[src/rtl/arb_pkg.sv]
// Shared types and constants for the four-requester round-robin arbiter.
package arb_pkg;

  localparam int unsigned NREQ = 4;
  localparam int unsigned IDW  = 2;

  typedef enum logic {
    IDLE  = 1'b0,
    GRANT = 1'b1
  } state_e;

  localparam logic [NREQ-1:0] ONEHOT4 [NREQ] = '{4'b0001, 4'b0010, 4'b0100, 4'b1000};

endpackage

[src/rtl/onehot_enc4.sv]
// Combinational 4-bit one-hot to 2-bit index encoder; outputs 0 when disabled.
module onehot_enc4
  import arb_pkg::*;
(
  input  logic            en,
  input  logic [NREQ-1:0] oh,
  output logic [IDW-1:0]  idx_c
);

  always_comb begin
    idx_c = '0;
    if (en) begin
      case (oh)
        4'b0001: idx_c = 2'd0;
        4'b0010: idx_c = 2'd1;
        4'b0100: idx_c = 2'd2;
        4'b1000: idx_c = 2'd3;
        default: idx_c = '0;
      endcase
    end
  end

endmodule

[src/rtl/rr_arb4_ctrl.sv]
// Round-robin arbiter for four requesters with a bounded grant tenure.
// Fairness comes from a rotating pointer that holds the most recent grantee.
module rr_arb4_ctrl
  import arb_pkg::*;
#(
  parameter int unsigned MAX_HOLD = 8,
  parameter int unsigned CNT_W    = 8
) (
  input  logic            clk,
  input  logic            rst_n,
  input  logic            en,
  input  logic [NREQ-1:0] req,
  input  logic            done,
  output logic [NREQ-1:0] gnt,
  output logic [IDW-1:0]  gnt_id,
  output logic            gnt_vld
);

  state_e           state_q, state_d;
  logic [NREQ-1:0]  gnt_q, gnt_d;
  logic [IDW-1:0]   gnt_id_q, gnt_id_d;
  logic             gnt_vld_q, gnt_vld_d;
  logic [CNT_W-1:0] hold_cnt_q, hold_cnt_d;
  logic [IDW-1:0]   ptr_q, ptr_d;

  logic [NREQ-1:0]  cand_c;
  logic             pick_found_c;
  logic [IDW-1:0]   pick_c;
  logic [IDW-1:0]   scan_idx_c;
  logic             timeout_c;
  logic             release_c;
  logic             regrant_c;
  logic [IDW-1:0]   enc_idx_c;

  // State register
  always_ff @(posedge clk or negedge rst_n) begin
    if (!rst_n) begin
      state_q    <= IDLE;
      gnt_q      <= '0;
      gnt_id_q   <= '0;
      gnt_vld_q  <= 1'b0;
      hold_cnt_q <= '0;
      ptr_q      <= IDW'(NREQ - 1);
    end else begin
      state_q    <= state_d;
      gnt_q      <= gnt_d;
      gnt_id_q   <= gnt_id_d;
      gnt_vld_q  <= gnt_vld_d;
      hold_cnt_q <= hold_cnt_d;
      ptr_q      <= ptr_d;
    end
  end

  // Release detection and rotating-priority scan; the holder is masked out on handoff
  always_comb begin
    timeout_c    = (hold_cnt_q == CNT_W'(MAX_HOLD));
    release_c    = (state_q == GRANT) && (!req[gnt_id_q] || done || timeout_c);
    regrant_c    = timeout_c && req[gnt_id_q] && !done;
    cand_c       = (state_q == GRANT) ? (req & ~gnt_q) : req;
    pick_found_c = 1'b0;
    pick_c       = ptr_q;
    scan_idx_c   = ptr_q;
    // Walk from lowest priority up so the highest-priority hit is written last
    for (int i = NREQ; i >= 1; i--) begin
      scan_idx_c = IDW'(ptr_q + IDW'(i));
      if (cand_c[scan_idx_c]) begin
        pick_found_c = 1'b1;
        pick_c       = scan_idx_c;
      end
    end
  end

  // Next-state logic
  always_comb begin
    state_d = state_q;
    if (!en) begin
      state_d = IDLE;
    end else begin
      case (state_q)
        IDLE:    if (pick_found_c) state_d = GRANT;
        GRANT:   if (release_c && !pick_found_c && !regrant_c) state_d = IDLE;
        default: state_d = IDLE;
      endcase
    end
  end

  // Grant, hold counter and pointer updates
  always_comb begin
    gnt_d      = gnt_q;
    hold_cnt_d = hold_cnt_q;
    ptr_d      = ptr_q;
    if (!en) begin
      gnt_d      = '0;
      hold_cnt_d = '0;
    end else begin
      case (state_q)
        IDLE: begin
          gnt_d = '0;
          if (pick_found_c) begin
            gnt_d      = ONEHOT4[pick_c];
            hold_cnt_d = CNT_W'(1);
            ptr_d      = pick_c;
          end
        end
        GRANT: begin
          if (!release_c) begin
            hold_cnt_d = hold_cnt_q + CNT_W'(1);
          end else if (pick_found_c) begin
            gnt_d      = ONEHOT4[pick_c];
            hold_cnt_d = CNT_W'(1);
            ptr_d      = pick_c;
          end else if (regrant_c) begin
            hold_cnt_d = CNT_W'(1);
          end else begin
            gnt_d      = '0;
            hold_cnt_d = '0;
          end
        end
        default: begin
          gnt_d      = '0;
          hold_cnt_d = '0;
        end
      endcase
    end
  end

  // gnt_id keeps its last value while no grant is active
  assign gnt_vld_d = |gnt_d;
  assign gnt_id_d  = gnt_vld_d ? enc_idx_c : gnt_id_q;

  onehot_enc4 u_enc (
    .en    (gnt_vld_d),
    .oh    (gnt_d),
    .idx_c (enc_idx_c)
  );

  assign gnt     = gnt_q;
  assign gnt_id  = gnt_id_q;
  assign gnt_vld = gnt_vld_q;

endmodule

[config.mk]
export PLATFORM = asap7
export DESIGN_NAME = rr_arb4_ctrl
export DESIGN_NICKNAME = d
export VERILOG_FILES = /design/src/rtl/arb_pkg.sv /design/src/rtl/onehot_enc4.sv /design/src/rtl/rr_arb4_ctrl.sv
export SDC_FILE = /design/constraint.sdc
export NUM_CORES = 1
export LEC_CHECK = 0
export BUFFER_PORTS_ARGS = -buffer_cell BUFx2_ASAP7_75t_R
export CORE_UTILIZATION = 60
export CORNER = TC
export CTS_BUF_LIST = BUFx4_ASAP7_75t_R
export CTS_CLUSTER_DIAMETER = 5
export DETAILED_ROUTE_END_ITERATION = 10
export PLACE_DENSITY = 0.94
export SETUP_SLACK_MARGIN = 5.0
export SLEW_MARGIN = 20
export SYNTH_ARGS = -nofsm -noshare
export SYNTH_HDL_FRONTEND = slang
export SYNTH_HIERARCHICAL = 1
export SYNTH_MINIMUM_KEEP_SIZE = 0
export SYNTH_SLANG_ARGS = --single-unit
[constraint.sdc]
# times in ps, capacitances in fF
create_clock -name clk -period 420 [get_ports clk]
set_input_delay 42 -clock clk [delete_from_list [all_inputs] [get_ports clk]]
set_output_delay 42 -clock clk [all_outputs]
set_load 2 [all_outputs]
[asap7_excerpts/config.mk]
# Some lines of asap7/config.mk
# A value set with ?= is a default, which the design's own settings replace.
export DONT_USE_CELLS          = *x1p*_ASAP7* *xp*_ASAP7*
export DONT_USE_CELLS          += SDF* ICG*
export IO_PLACER_H             ?= M4
export IO_PLACER_V             ?= M5
export PLACE_DENSITY ?= 0.60
export MIN_ROUTING_LAYER       ?= M2
export MIN_CLK_ROUTING_LAYER   ?= M4
export MAX_ROUTING_LAYER       ?= M7
[asap7_excerpts/tech.lef]
# Some lines of asap7/lef/asap7_tech_1x_201209.lef
LAYER M2
  TYPE ROUTING ;
  DIRECTION HORIZONTAL ;
  WIDTH 0.018 ;
  PITCH 0.045 0.036 ;
END M2
LAYER M3
  TYPE ROUTING ;
  DIRECTION VERTICAL ;
  PITCH 0.036 ;
  WIDTH 0.018 ;
END M3
LAYER M4
  TYPE ROUTING ;
  DIRECTION HORIZONTAL ;
  PITCH 0.048 ;
  WIDTH 0.024 ;
END M4
LAYER M5
  TYPE ROUTING ;
  DIRECTION VERTICAL ;
  PITCH 0.048 ;
  WIDTH 0.024 ;
END M5
LAYER M6
  TYPE ROUTING ;
  DIRECTION HORIZONTAL ;
  PITCH 0.064 ;
  WIDTH 0.032 ;
END M6
LAYER M7
  TYPE ROUTING ;
  DIRECTION VERTICAL ;
  PITCH 0.064 ;
  WIDTH 0.032 ;
  TYPE ROUTING ;
  DIRECTION VERTICAL ;
END M7
# Some lines of asap7/lef/asap7sc7p5t_28_R_1x_220121a.lef
SITE asap7sc7p5t
  CLASS CORE ;
  SIZE 0.054 BY 0.270 ;
END asap7sc7p5t
[asap7_excerpts/setRC.tcl]
# Some lines of asap7/setRC.tcl
# Resistance in kohm and capacitance in fF, per um of wire. Final timing uses extracted values instead.
set_layer_rc -layer M2 -resistance 4.62311E-02 -capacitance 1.84542E-01
set_layer_rc -layer M3 -resistance 3.63251E-02 -capacitance 1.53955E-01
set_layer_rc -layer M4 -resistance 2.03083E-02 -capacitance 1.89434E-01
set_layer_rc -layer M5 -resistance 1.93005E-02 -capacitance 1.71593E-01
set_layer_rc -layer M6 -resistance 1.18619E-02 -capacitance 1.76146E-01
set_layer_rc -layer M7 -resistance 1.25311E-02 -capacitance 1.47030E-01
set_wire_rc -signal -resistance 3.23151E-02 -capacitance 1.73323E-01
set_wire_rc -clock -resistance 5.13971E-02 -capacitance 1.44549E-01
[asap7_excerpts/cells.lib]
/* Excerpt of the cell library that the flow read, with its values unchanged. It holds, for a
   selection of cell families, the type with the most instances after synthesis (run 1). Some cells
   of the worst setup path after synthesis (run 1) are included. Delay tables are given for some
   arcs of that path. Of an arc's conditions, only those that set its delay on the path are kept.
   All files have the units and conditions of the first. Everything else is left out. */
/* asap7/lib/NLDM/asap7sc7p5t_AO_RVT_TT_nldm_211120.lib.gz */
library (asap7sc7p5t_AO_RVT_TT_nldm_211120) {
  delay_model : table_lookup;
  capacitive_load_unit (1,ff);
  leakage_power_unit : "1pW";
  time_unit : "1ps";
  voltage_unit : "1V";
  input_threshold_pct_fall : 50;
  input_threshold_pct_rise : 50;
  nom_temperature : 25;
  nom_voltage : 0.7;
  output_threshold_pct_fall : 50;
  output_threshold_pct_rise : 50;
  slew_lower_threshold_pct_fall : 10;
  slew_lower_threshold_pct_rise : 10;
  slew_upper_threshold_pct_fall : 90;
  slew_upper_threshold_pct_rise : 90;
  operating_conditions (PVT_0P7V_25C) {
    process : 1;
    temperature : 25;
    voltage : 0.7;
  }
  cell (AO21x1_ASAP7_75t_R) {
    area : 0.08748;
    leakage_power () {
      value : 121.333;
    }
    pin (Y) {
      direction : output;
      function : "(A1 * A2) + (B)";
    }
    pin (A1) {
      direction : input;
      capacitance : 0.556025;
    }
    pin (A2) {
      direction : input;
      capacitance : 0.57002;
    }
    pin (B) {
      direction : input;
      capacitance : 0.570737;
    }
  }
}
/* asap7/lib/NLDM/asap7sc7p5t_INVBUF_RVT_TT_nldm_220122.lib.gz */
library (asap7sc7p5t_INVBUF_RVT_TT_nldm_211120) {
  lu_table_template (delay_template_7x7_x1) {
    variable_1 : input_net_transition;
    variable_2 : total_output_net_capacitance;
  }
  cell (INVx1_ASAP7_75t_R) {
    area : 0.04374;
    leakage_power () {
      value : 51.1588;
    }
    pin (Y) {
      direction : output;
      function : "!A";
    }
    pin (A) {
      direction : input;
      capacitance : 0.619928;
    }
  }
  cell (INVx2_ASAP7_75t_R) {
    area : 0.05832;
    pin (Y) {
      direction : output;
      function : "!A";
      timing () {
        related_pin : "A";
        timing_sense : negative_unate;
        timing_type : combinational;
        cell_fall (delay_template_7x7_x1) {
          index_1 ("5, 10, 20, 40, 80, 160, 320");
          index_2 ("1.44, 2.88, 5.76, 11.52, 23.04, 46.08, 92.16");
          values ( \
            "5.72438, 8.12161, 12.8499, 22.1735, 40.862, 78.2716, 153.012", \
            "7.30973, 9.83937, 14.5092, 23.8839, 42.5137, 79.938, 154.639", \
            "9.59509, 12.9774, 18.1067, 27.4291, 46.1422, 83.5147, 158.124", \
            "12.5998, 17.2747, 24.2315, 34.7631, 53.3924, 90.5851, 165.239", \
            "16.4394, 22.9061, 32.6405, 46.77, 67.9027, 104.956, 179.416", \
            "21.1929, 30.1373, 43.4081, 62.7872, 91.71, 134.283, 208.809", \
            "26.7563, 38.9331, 57.5861, 84.5454, 124.127, 182.486, 267.653" \
          );
        }
      }
    }
    pin (A) {
      direction : input;
      capacitance : 1.19281;
    }
  }
}
/* asap7/lib/NLDM/asap7sc7p5t_OA_RVT_TT_nldm_211120.lib.gz */
library (asap7sc7p5t_OA_RVT_TT_nldm_211120) {
  lu_table_template (delay_template_7x7_x1) {
    variable_1 : input_net_transition;
    variable_2 : total_output_net_capacitance;
  }
  cell (OA211x2_ASAP7_75t_R) {
    area : 0.11664;
    pin (Y) {
      direction : output;
      function : "(A1 * B * C) + (A2 * B * C)";
      timing () {
        related_pin : "C";
        timing_sense : positive_unate;
        timing_type : combinational;
        when : "(A1 * !A2 * B)";
        cell_rise (delay_template_7x7_x1) {
          index_1 ("5, 10, 20, 40, 80, 160, 320");
          index_2 ("1.44, 2.88, 5.76, 11.52, 23.04, 46.08, 92.16");
          values ( \
            "27.2437, 31.3882, 38.2983, 50.5156, 73.6664, 119.301, 210.298", \
            "28.2983, 32.4518, 39.37, 51.6055, 74.7399, 120.387, 211.38", \
            "30.1584, 34.3029, 41.2192, 53.4413, 76.5944, 122.238, 213.232", \
            "33.4002, 37.5604, 44.5144, 56.7526, 79.9123, 125.55, 216.543", \
            "38.5294, 42.7933, 49.8346, 62.2113, 85.4581, 131.087, 222.085", \
            "45.4182, 49.867, 57.1032, 69.62, 92.9274, 138.727, 229.762", \
            "53.3619, 58.2769, 65.7964, 78.5854, 102.041, 147.791, 239.04" \
          );
        }
      }
    }
    pin (A1) {
      direction : input;
      capacitance : 0.488092;
    }
    pin (A2) {
      direction : input;
      capacitance : 0.516908;
    }
    pin (B) {
      direction : input;
      capacitance : 0.393812;
    }
    pin (C) {
      direction : input;
      capacitance : 0.404454;
    }
  }
  cell (OA21x2_ASAP7_75t_R) {
    area : 0.10206;
    leakage_power () {
      value : 177.822;
    }
    pin (Y) {
      direction : output;
      function : "(A1 * B) + (A2 * B)";
    }
    pin (A1) {
      direction : input;
      capacitance : 0.554684;
    }
    pin (A2) {
      direction : input;
      capacitance : 0.584891;
    }
    pin (B) {
      direction : input;
      capacitance : 0.572654;
    }
  }
}
/* asap7/lib/NLDM/asap7sc7p5t_SEQ_RVT_TT_nldm_220123.lib */
library (asap7sc7p5t_SEQ_RVT_TT_nldm_220123) {
  cell (DFFASRHQNx1_ASAP7_75t_R) {
    area : 0.37908;
    leakage_power () {
      value : 288.555;
    }
    pin (QN) {
      direction : output;
      function : "IQN";
    }
    pin (CLK) {
      direction : input;
      capacitance : 0.462899;
    }
    pin (D) {
      direction : input;
      capacitance : 0.561679;
    }
    pin (RESETN) {
      direction : input;
      capacitance : 0.73979;
    }
    pin (SETN) {
      direction : input;
      capacitance : 1.07945;
    }
    ff (IQN,IQNN) {
      clear : "!SETN";
      clocked_on : "CLK";
      next_state : "!D";
      preset : "!RESETN";
    }
  }
}
/* asap7/lib/NLDM/asap7sc7p5t_SIMPLE_RVT_TT_nldm_211120.lib.gz */
library (asap7sc7p5t_SIMPLE_RVT_TT_nldm_211120) {
  lu_table_template (delay_template_7x7_x1) {
    variable_1 : input_net_transition;
    variable_2 : total_output_net_capacitance;
  }
  cell (AND5x1_ASAP7_75t_R) {
    area : 0.11664;
    pin (Y) {
      direction : output;
      function : "(A * B * C * D * E)";
      timing () {
        related_pin : "E";
        timing_sense : positive_unate;
        timing_type : combinational;
        cell_rise (delay_template_7x7_x1) {
          index_1 ("5, 10, 20, 40, 80, 160, 320");
          index_2 ("5.76, 11.52, 23.04, 46.08, 92.16, 184.32, 368.64");
          values ( \
            "60.6385, 84.1885, 129.857, 220.712, 402.285, 765.358, 1491.16", \
            "61.6169, 85.1596, 130.832, 221.673, 403.258, 766.331, 1492.13", \
            "63.2084, 86.7433, 132.407, 223.264, 404.848, 767.922, 1493.72", \
            "65.7611, 89.3145, 134.986, 225.854, 407.423, 770.498, 1496.3", \
            "69.8445, 93.4479, 139.169, 230.035, 411.609, 774.541, 1500.48", \
            "75.2529, 99.0913, 145.077, 236.026, 417.502, 780.467, 1506.36", \
            "82.703, 106.835, 152.879, 243.945, 425.784, 788.803, 1514.52" \
          );
        }
      }
    }
    pin (A) {
      direction : input;
      capacitance : 0.515454;
    }
    pin (B) {
      direction : input;
      capacitance : 0.467662;
    }
    pin (C) {
      direction : input;
      capacitance : 0.466734;
    }
    pin (D) {
      direction : input;
      capacitance : 0.468173;
    }
    pin (E) {
      direction : input;
      capacitance : 0.505024;
    }
  }
}
== The excerpt's cells in the synthesized netlist (run 1) ==
{| class="wikitable"
|+ Cells by type
! cell type !! number !! total area (sq um)
|-
| DFFASRHQNx1 || 18 || 6.823
|-
| INVx1 || 17 || 0.744
|-
| OA21x2 || 13 || 1.327
|-
| AO21x1 || 10 || 0.875
|-
| OA211x2 || 5 || 0.583
|-
| INVx2 || 3 || 0.175
|-
| AND5x1 || 1 || 0.117
|-
| other types (23) || 69 || 7.494
|-
| total || 136 || 18.138
|}

== Slew, load and delay along the worst setup path after synthesis (run 1) ==
Ideal clock, no wire load.

* Path kind: flip-flop to flip-flop
* Clock arrival at the launching flip-flop: 0.0 ps

{| class="wikitable"
|+ Arcs
! cell type !! pins !! edges !! input transition (ps) !! load (fF) !! arc delay (ps) !! output arrival (ps)
|-
| DFFASRHQNx1 || CLK->QN || rise->rise || 0.0 || 3.57 || 66.7 || 66.7
|-
| AND4x1 || A->Y || rise->rise || 45.1 || 0.51 || 35.0 || 101.7
|-
| AND5x1 || E->Y || rise->rise || 13.5 || 2.18 || 47.5 || 149.2
|-
| INVx2 || A->Y || rise->fall || 29.3 || 4.13 || 17.6 || 166.8
|-
| AOI21x1 || A1->Y || fall->rise || 20.0 || 6.03 || 34.7 || 201.5
|-
| AO32x1 || A3->Y || rise->rise || 60.3 || 0.53 || 30.0 || 231.6
|-
| AND2x2 || B->Y || rise->rise || 12.6 || 3.61 || 27.0 || 258.6
|-
| XOR2x1 || B->Y || rise->rise || 21.3 || 0.57 || 21.9 || 280.5
|-
| AND4x2 || D->Y || rise->rise || 14.1 || 0.40 || 34.0 || 314.6
|-
| OA211x2 || C->Y || rise->rise || 12.1 || 0.57 || 26.2 || 340.7
|-
| AO21x2 || B->Y || rise->rise || 11.7 || 0.56 || 16.0 || 356.7
|}

* Arrival: 356.7 ps
* Data required time: 401.2 ps
* Path slack: 44.5 ps

==> results of run 1 <==
[area by class of cell]
cell class,count,share of cell area [%]
timing repair buffer,18,6.57
multi-input combinational,94,46.7
tap,40,5.42
clock buffer,3,1.42
sequential,18,31.7
tie,18,3.66
inverter,20,4.27
clock inverter,1,0.271
[layout by cell type (no fill, tap or decap), types with 2 or more instances in the layout]
cell	synthesis	final
AND2x2	6	6
AND3x1	5	5
AND4x1	2	2
AND4x2	2	2
AO21x1	10	10
AO21x2	2	2
AO32x1	5	5
AOI211x1	2	2
AOI21x1	6	6
BUFx2	2	15
BUFx3	0	2
BUFx4	0	3
DFFASRHQNx1	18	18
INVx1	17	17
INVx2	3	4
NAND2x1	5	5
NOR2x1	2	2
OA211x2	5	5
OA21x2	13	13
OAI21x1	10	10
OR2x2	4	4
OR3x1	6	6
TIEHIx1	1	18
XOR2x1	2	2
[metal layers]
layer | global-route usage, % | vias to the layer above | routed length, um
M1 | - | 535 | -
M2 | 16.9 | 757 | 107
M3 | 16.4 | 107 | 179
M4 | 1.67 | 15 | 36
M5 | 2.30 | 0 | 11
M6 | 0 | 0 | 0
M7 | 0 | - | 0
[kinds of logic (layout without fill, tap and decap cells)]
family / Yosys count / in the layout / share of synthesized area (%)
DFF: 18 / 18 / 37.6
other: 1 / 18 / 0.241
buffers and inverters: 23 / 42 / 6.67
AOI/OAI and AO/OA: 56 / 56 / 34.2
and+or+nand+nor: 36 / 36 / 19.3
xor gates and xnor gates: 2 / 2 / 1.93
[worst register-to-register path: stages (launching register included)]
cell and delay, ps:
DFFASRHQNx1 75, BUFx6f 29, OA21x2 27, OR4x1 48, NAND2x1 23, AND2x2 28
AO32x1 27, AND2x2 28, XOR2x1 24, AND4x2 35, OA211x2 27, AO21x2 16
[final timing paths]
check	startpoint	end	slack [ps]	depth (start not counted)
max in group asynchronous	rst_n	ptr_q[1]	363	2
min in group clk	done	state_q	29	3
worst min register to register	hold_cnt_q[5]	hold_cnt_q[5]	69	1
worst max-delay path	state_q	gnt_id[0]	17	11
worst min-delay path	rst_n	hold_cnt_q[0]	12	2
worst max register to register	state_q	gnt_id[0]	17	11
[registers in the layout, indices dropped and copies added (netlist names)]
signal      flops
gnt             4
gnt_id          2
gnt_vld         1
hold_cnt_q      8
ptr_q           2
state_q         1
[per-stage QoR]
| step | instances | utilization [%] |
|---|---|---|
| after floorplan | 153 | - |
| after global placement | 206 | 71.1 |
| after detailed placement | 206 | 71.1 |
| after CTS | 211 | 72.6 |
| after global routing | 212 | 73.1 |
| final | 212 | 73.1 |
[power by group]
part           total [W]  leakage (nW)  internal [W]  switching (W)
registers      0.0000683          2.79     0.0000521      0.0000162
clock network  0.0000298         0.409     0.0000136      0.0000163
logic          0.0000975          12.3     0.0000483      0.0000491
[repair_timing]
action,in CTS,in global routing
setup buffers,0,1
hold buffers,1,0
endpoints found under the setup margin,0,2
endpoints found under the hold margin,16,0
==> summary.md, run 1 <==
| Metric | Value |
|---|---|
| Dpl cell area | `roughly 21 um2` |
| Count of final setup violators | `0` |
| Final slew viol count | `0` |
| Top_reg_cell synth | `DFFASRHQNx1` |
| Mean post-synth cell area | `~0.13 um2` |
| Fill cells | `153` |
| Row cnt | `20` |
| Largest stage delay on the critical path | `between 70 and 80 ps` |
| Count leader, synth | `DFFASRHQNx1` |
| Slew margin rel. | `around three quarters` |
| Post-route setup slack | `roughly 17 ps` |
| Post-layout instance area | `21.5 um2` |
| RSZ-0062 raised after global routing | `false` |
| Worst EP required | `about 450 ps` |
| Power, Total | `around 0.00020 W` |
| Reg area | `a little under 7 um2` |
| Setup_tns | `0 ps` |
| # diodes | `0` |
| Mapped Area | `between 15 and 20 um2` |
| Hold slack final | `11.6 ps` |
| CP Launch Type | `flip-flop` |
| LEAKAGE | `~16 nW` |
| Worst Setup End Kind | `flip-flop` |
| Clock Path Buffers | `2` |
| H-tree levels | `1` |
| Family with the most delay on the worst path | `simple AND/OR/NAND/NOR gates` |
| Area Growth Syn to Fin | `18.7%` |
| Vias in the first global route | `1346` |
| Worst skew pair latency | `just over 50 ps` |
| Syn Inst Count | `between 100 and 150` |
| Routed wire length | `335 um` |
| Port Buf Inserts | `14` |
| DR WL/cell | `~1.6 um` |
| Clock skew | `3.47 ps` |
| Cell Pwr Density | `9080 nW/um2` |
| Final Hold Vio Count | `0` |
| Number of max-cap violations | `0` |
| Die H | `7.50 um` |
| Critical path class | `flip-flop to flip-flop` |
| DRC | `0` |
| CTS sink cnt | `18` |
| TritonCTS Buffers | `3` |
| Share of layout cells above drive strength 1 | `34.9%` |
| Layout Nets | `181` |
| Initial DRT Pass Iterations | `2` |
| Vias | `about 1400` |
| HP Class | `input port to async pin` |
| Outcome | `finished clean` |
| Initial Util | `about three fifths` |
| GRT Resource Usage Total | `between 7 and 8%` |
| DR vias/cell | `~6.7` |
| Top cell type's share of synthesized area | `between 30% and 40%` |
| Most used cell, CP | `AND2x2` |
| Placement Setup Slack | `just under 20 ps` |
| Slowest cell on crit path | `DFFASRHQNx1` |
| GP Congestion | `roughly 0.52` |
| ANT nets after route | `0` |
| Post-synthesis sequential area ratio | `37.6%` |
| Largest area contributor in the netlist | `DFFASRHQNx1` |
| First-pass GRT wire length | `a little under 600 um` |
| Post-synth top cells | `DFFASRHQNx1 (18), INVx1 (17), OA21x2 (13)` |
| Root Buffer | `BUFx4` |
| Critical path peak fanout | `5` |
| Worst-path clk slew | `22 ps` |
| Synthesis-stage register bit count | `18` |
| Cts repair resizes | `0` |
| Peak supply drop | `about 4.7 mV` |
| CP Cell Sequence | `BUFx6f > OA21x2 > OR4x1 > NAND2x1 > AND2x2 > AO32x1 > AND2x2 > XOR2x1 > AND4x2 > OA211x2 > AO21x2` |
| Arr. time, crit path | `~440 ps` |
| Die width | `7.50 um` |
| I/O pin cnt | `15` |
| Die area | `56.2 um2` |
| Starting DRC count in detailed routing | `approximately 80` |
| Core Area | `around 29 um2` |
| Worst-Margin Slew | `about 80 ps` |
| Max Fclk | `between 2000 and 2500 MHz` |
| Grt total ovfl | `0` |
| Synth warn | `33` |
| Async SR Flop Fraction | `between 90% and 100%` |
| Post-layout min period | `approximately 400 ps` |
| Multi-input logic area | `around 10 um2` |
| Synth top area cells | `DFFASRHQNx1 (38%), OA21x2 (7.3%), OAI21x1 (6.4%)` |
| Largest net degree at the start of global routing | `19` |
| DPL Wire Length | `about 270 um` |
| Period utilization | `a little over nine tenths` |
| TritonCTS clock tree | `done` |
| Buf/Inv on CP | `1` |
| Count of unique library cells instantiated by Yosys | `30` |
Power figures use the tool's default switching activity.
==> run 2: changes to the inputs <==
==> constraint.sdc (replaced) <==
# times in ps, capacitances in fF
create_clock -name clk -period 420 [get_ports clk]
set_input_delay 21 -clock clk [delete_from_list [all_inputs] [get_ports clk]]
set_output_delay 21 -clock clk [all_outputs]
set_load 2 [all_outputs]
==> run 2 against run 1 <==
Effect of this change:
- global-route usage grew 0.13 points
- sequential power is essentially flat
- critical path depth is the same
- power grew 0.20%
- highest routed layer unchanged
- sequential cell count is the same
- largest cell class unchanged
- die area is the same
==> summary.md, run 2 (synthesized netlist as in run 1, its figures left out) <==
| Metric | Value |
|---|---|
| Die width | `between 7 and 8 um` |
| Starting DRC count in detailed routing | `71` |
| DRC | `0` |
| Critical path class | `flip-flop to flip-flop` |
| DR vias/cell | `approximately 6.7` |
| Layout Nets | `around 180` |
| Port Buf Inserts | `14` |
| Biggest register | `hold_cnt_q` |
| Multi-input logic area | `~10 um2` |
| Number of max-cap violations | `0` |
| Clock skew | `~3.4 ps` |
| Largest net degree at the start of global routing | `17` |
| Vias in the first global route | `roughly 1400` |
| GRT Resource Usage Total | `slightly below 8%` |
| I/O pin cnt | `15` |
| HP Class | `input port to async pin` |
| Vias | `around 1400` |
| GP Congestion | `around 0.52` |
| Count of final setup violators | `0` |
| RSZ-0062 raised after global routing | `false` |
| Reg area | `slightly below 7 um2` |
| Slew margin rel. | `a little under 80%` |
| Critical path peak fanout | `5` |
| Worst-path clk slew | `around 22 ps` |
| Worst reg2reg endpoint | `gnt_id[0]` |
| Internal reg-to-reg setup slack | `~16 ps` |
| Post-layout util | `~74%` |
| R2R cell count | `11` |
| Area Growth Syn to Fin | `19.9%` |
| # diodes | `0` |
| Grt total ovfl | `0` |
| Setup_tns | `0 ps` |
| Share of layout cells above drive strength 1 | `roughly 36%` |
| Routed wire length | `339 um` |
| DR WL/cell | `around 1.6 um` |
| Arr. time, crit path | `438 ps` |
| Die area | `56.2 um2` |
| CP Launch Type | `flip-flop` |
| DPL Wire Length | `265 um` |
| TritonCTS Buffers | `3` |
| Initial Util | `about 60%` |
| Fill cells | `152` |
| Cell Pwr Density | `approximately 9000 nW/um2` |
| CTS sink cnt | `18` |
| Max Fclk | `about 2500 MHz` |
| Outcome | `finished clean` |
| Worst R2R Start | `state_q` |
| Cts repair resizes | `0` |
| Worst skew pair latency | `around 52 ps` |
| Root Buffer | `BUFx4` |
| First-pass GRT wire length | `around 600 um` |
| Clock Path Buffers | `2` |
| LEAKAGE | `~16 nW` |
| Initial DRT Pass Iterations | `2` |
| Most frequent cells in the layout | `DFFASRHQNx1 (18), TIEHIx1 (18), BUFx2 (18)` |
| Max reg flops | `8` |
| Final Hold Vio Count | `0` |
| Worst-Margin Slew | `72.5 ps` |
| Peak supply drop | `4.66 mV` |
| ANT nets after route | `0` |
| Row cnt | `20` |
| Post-layout min period | `just over 400 ps` |
| Power, Total | `0.000196 W` |
| Hold slack final | `approximately 4.8 ps` |
| Worst EP required | `about 450 ps` |
| Core Area | `between 20 and 30 um2` |
| H-tree levels | `1` |
| Final slew viol count | `0` |
| TritonCTS clock tree | `done` |
| Period utilization | `a little over nine tenths` |
| Die H | `7.50 um` |
| Worst Setup End Kind | `flip-flop` |
-- run 2: power by group --
part | switching, W | internal [W] | leakage [nW]
registers | 0.0000162 | 0.0000521 | 2.79
clock network | 0.0000161 | 0.0000136 | 0.409
logic | 0.0000493 | 0.0000487 | 12.5
-- run 2: timing repair --
action | in CTS | in global routing
setup buffers | 0 | 1
endpoints found under the setup margin | 0 | 2
endpoints found under the hold margin | 18 | 0
hold buffers | 4 | 0
-- run 2: worst max-delay path by stage --
stage	from	to	slack [ps]	cells after the start
after global routing	state_q	gnt_id[0]	8	11
after global placement	state_q	gnt_id[0]	28	10
final	state_q	gnt_id[0]	16	11
after CTS	state_q	gnt_id[0]	16	10
after floorplan	hold_cnt_q[4]	gnt_id[0]	44	10
after detailed placement	state_q	gnt_id[0]	19	10
-- run 2: layer usage --
layer / GRT usage (%) / wire length (um) / share of wire (%)
M2: 17.5 / 110 / 32
M3: 16.4 / 177 / 52
M4: 1.67 / 40 / 12
M5: 2.30 / 11 / 3.2
M6: 0 / 0 / 0
M7: 0 / 0 / 0
-- run 2: final cells by class --
cell class                      count  area share, %
Inverter                           20           4.22
Sequential cell                    18           31.4
Clock inverter                      1          0.268
Tap cell                           40           5.36
Clock buffer                        3           1.41
Multi-Input combinational cell     94           46.2
Timing Repair Buffer               21           7.51
Tie cell                           18           3.62
-- run 2: worst max-delay path, cell delays in order (launching register included) --
cell and delay (ps):
DFFASRHQNx1 75, BUFx6f 29, OA21x2 26, OR4x1 48
NAND2x1 23, AND2x2 28, AO32x1 27, AND2x2 28
XOR2x1 23, AND4x2 35, OA211x2 27, AO21x2 16
-- run 2: per-stage QoR --
stage	cell area, um2	std cells	worst slack [ps]
2_1_floorplan	18.9	153	44.5
3_3_place_gp	21.0	206	28.2
3_5_place_dp	21.0	206	19.5
4_1_cts	21.6	214	15.9
5_1_grt	21.8	215	7.97
6_report	21.8	215	16.3
==> run 3: changes to the inputs <==
RECOVER_POWER = 50   (was not set)
==> run 3 against run 2 <==
Effect of this change:
- clock-buffer cell count did not move
- critical path depth unchanged
- non-clock buffer count unchanged
- routed wire length did not move
- core utilization hardly changed
- via count unchanged
- global-route usage stayed put
- worst setup slack stayed put
- sequential power hardly changed
- sequential share of layout area is essentially flat
- power fell by 0.11%
- critical path type unchanged
- largest cell class unchanged
- largest power group unchanged
==> summary.md, run 3 (synthesized netlist as in run 1, its figures left out) <==
| Metric | Value |
|---|---|
| Outcome | `finished clean` |
| CP Launch Type | `flip-flop` |
| Placement Setup Slack | `about 19 ps` |
| Most frequent cells in the layout | `INVx1 (18), DFFASRHQNx1 (18), TIEHIx1 (18), BUFx2 (18), OA21x2 (13)` |
| Most used cell, CP | `AND2x2` |
| Max Fclk | `2480 MHz` |
| Cell Pwr Density | `9000 nW/um2` |
| Clock skew | `around 3.4 ps` |
| TritonCTS Buffers | `3` |
| Internal reg-to-reg setup slack | `roughly 16 ps` |
| I/O pin cnt | `15` |
| Worst R2R Start | `state_q` |
| Vias | `between 1000 and 1500` |
| Clock Path Buffers | `2` |
| Fill cells | `roughly 150` |
| Root Buffer | `BUFx4` |
| Share of layout cells above drive strength 1 | `a little over a third` |
| Comb pwr share | `between 50% and 60%` |
| Biggest register | `hold_cnt_q` |
| Area Growth Syn to Fin | `19.9%` |
| Max reg flops | `8` |
| DR WL/cell | `approximately 1.6 um` |
| DPL Wire Length | `265 um` |
| ANT nets after route | `0` |
| Largest stage delay on the critical path | `roughly 75 ps` |
| R2R cell count | `11` |
| Internal power | `~0.00011 W` |
| Slew margin rel. | `around 77%` |
| Worst reg2reg endpoint | `gnt_id[0]` |
| Port Buf Inserts | `14` |
| Initial DRT Pass Iterations | `2` |
| CTS sink cnt | `18` |
| Setup_tns | `0 ps` |
| Cts repair resizes | `0` |
| Core Area | `29.5 um2` |
| Worst-path clk slew | `between 20 and 25 ps` |
| Worst-Margin Slew | `72.5 ps` |
| Worst Setup End Kind | `flip-flop` |
| Grt total ovfl | `0` |
| RSZ-0062 raised after global routing | `false` |
| Period utilization | `96.1%` |
| Power, Total | `roughly 0.0002 W` |
| Arr. time, crit path | `438 ps` |
| DRC | `0` |
| Seq pwr share | `between 30% and 40%` |
| Starting DRC count in detailed routing | `71` |
| Final Hold Vio Count | `0` |
| Die area | `56.2 um2` |
| Initial Util | `61.6%` |
| Die H | `7.50 um` |
| Row cnt | `20` |
| Count of final setup violators | `0` |
| HP Class | `input port to async pin` |
| Vias in the first global route | `1365` |
| DR vias/cell | `~6.7` |
| TritonCTS clock tree | `done` |
| Switch Pwr | `0.0000814 W` |
| H-tree levels | `1` |
| Number of max-cap violations | `0` |
| Clock Power Share | `15.2%` |
| Largest net degree at the start of global routing | `17` |
| CP Cell Sequence | `BUFx6f > OA21x2 > OR4x1 > NAND2x1 > AND2x2 > AO32x1 > AND2x2 > XOR2x1 > AND4x2 > OA211x2 > AO21x2` |
| GRT Resource Usage Total | `7.82%` |
| First-pass GRT wire length | `roughly 600 um` |
| Worst skew pair latency | `~52 ps` |
| Worst EP required | `around 450 ps` |
| LEAKAGE | `~16 nW` |
| Post-route setup slack | `between 15 and 20 ps` |
| # diodes | `0` |
| Critical path peak fanout | `5` |
| Critical path class | `flip-flop to flip-flop` |
| GP Congestion | `between 0.5 and 0.6` |
| Layout Nets | `approximately 180` |
| Slowest cell on crit path | `DFFASRHQNx1` |
| Routed wire length | `about 340 um` |
| Post-layout min period | `roughly 400 ps` |
| Final slew viol count | `0` |
| Peak supply drop | `4.64 mV` |
| Die width | `7.50 um` |
| Switching share of total power | `a little over two fifths` |
==> run 3: through the flow <==
| step | hold slack, ps | utilization, % | instance area [um2] | instances |
|---|---|---|---|---|
| CTS | 5.99 | 73.4 | 21.6 | 214 |
| global route | 7.65 | 73.8 | 21.7 | 215 |
| global placement | 34.0 | 71.1 | 21.0 | 206 |
| floorplan | -5.67 | - | 18.9 | 153 |
| detailed placement | 34.2 | 71.1 | 21.0 | 206 |
| finish | 4.78 | 73.8 | 21.7 | 215 |
==> run 3: metal layers <==
layer | track usage (%) | wire length, um | vias to the layer above
M7 | 0 | 0 | -
M6 | 0 | 0 | 0
M5 | 2.30 | 11 | 0
M4 | 1.67 | 40 | 15
M3 | 16.4 | 177 | 122
M2 | 17.5 | 110 | 764
M1 | - | - | 541
==> run 3: what timing repair did <==
item                       4_1_cts  5_1_grt
hold endpoints to repair        18        0
hold buffers                     4        0
setup endpoints to repair        0        2
setup buffers                    0        1
==> run 3: final cells by class <==
| class | instances | area (um2) | area share (%) |
|---|---|---|---|
| clock inverters | 1 | 0.0583 | 0.268 |
| multi-input cells | 94 | 10.1 | 46.3 |
| repair buffers | 21 | 1.63 | 7.51 |
| clock buffers | 3 | 0.306 | 1.41 |
| well taps | 40 | 1.17 | 5.37 |
| flip-flops and latches | 18 | 6.82 | 31.4 |
| inverters | 20 | 0.904 | 4.16 |
| tie cells | 18 | 0.787 | 3.62 |
==> run 3: worst max path at each step <==
stage	cells past startpoint	from	to
finish	11	state_q	gnt_id[0]
global route	11	state_q	gnt_id[0]
CTS	10	state_q	gnt_id[0]
detailed placement	10	state_q	gnt_id[0]
global placement	10	state_q	gnt_id[0]
floorplan	10	hold_cnt_q[4]	gnt_id[0]
==> run 3: power groups by stage <==
stage / clock network [W] / registers [W] / logic [W]
after global placement: 0 / 0.0000688 / 0.0000937
after CTS: 0.0000298 / 0.0000682 / 0.0000964
after floorplan: 0 / 0.0000638 / 0.0000840
final: 0.0000297 / 0.0000681 / 0.0000980
after detailed placement: 0 / 0.0000694 / 0.0000953
after global routing: 0.0000310 / 0.0000690 / 0.000103
==> run 3: critical path: cells and delay by family (launching register included) <==
kind                   cells  cell delay, ps
AND/OR/NAND/NOR            5             162
AO/OA/AOI/OAI              4              96
flip-flops                 1              75
buffers and inverters      1              29
XOR/XNOR                   1              23
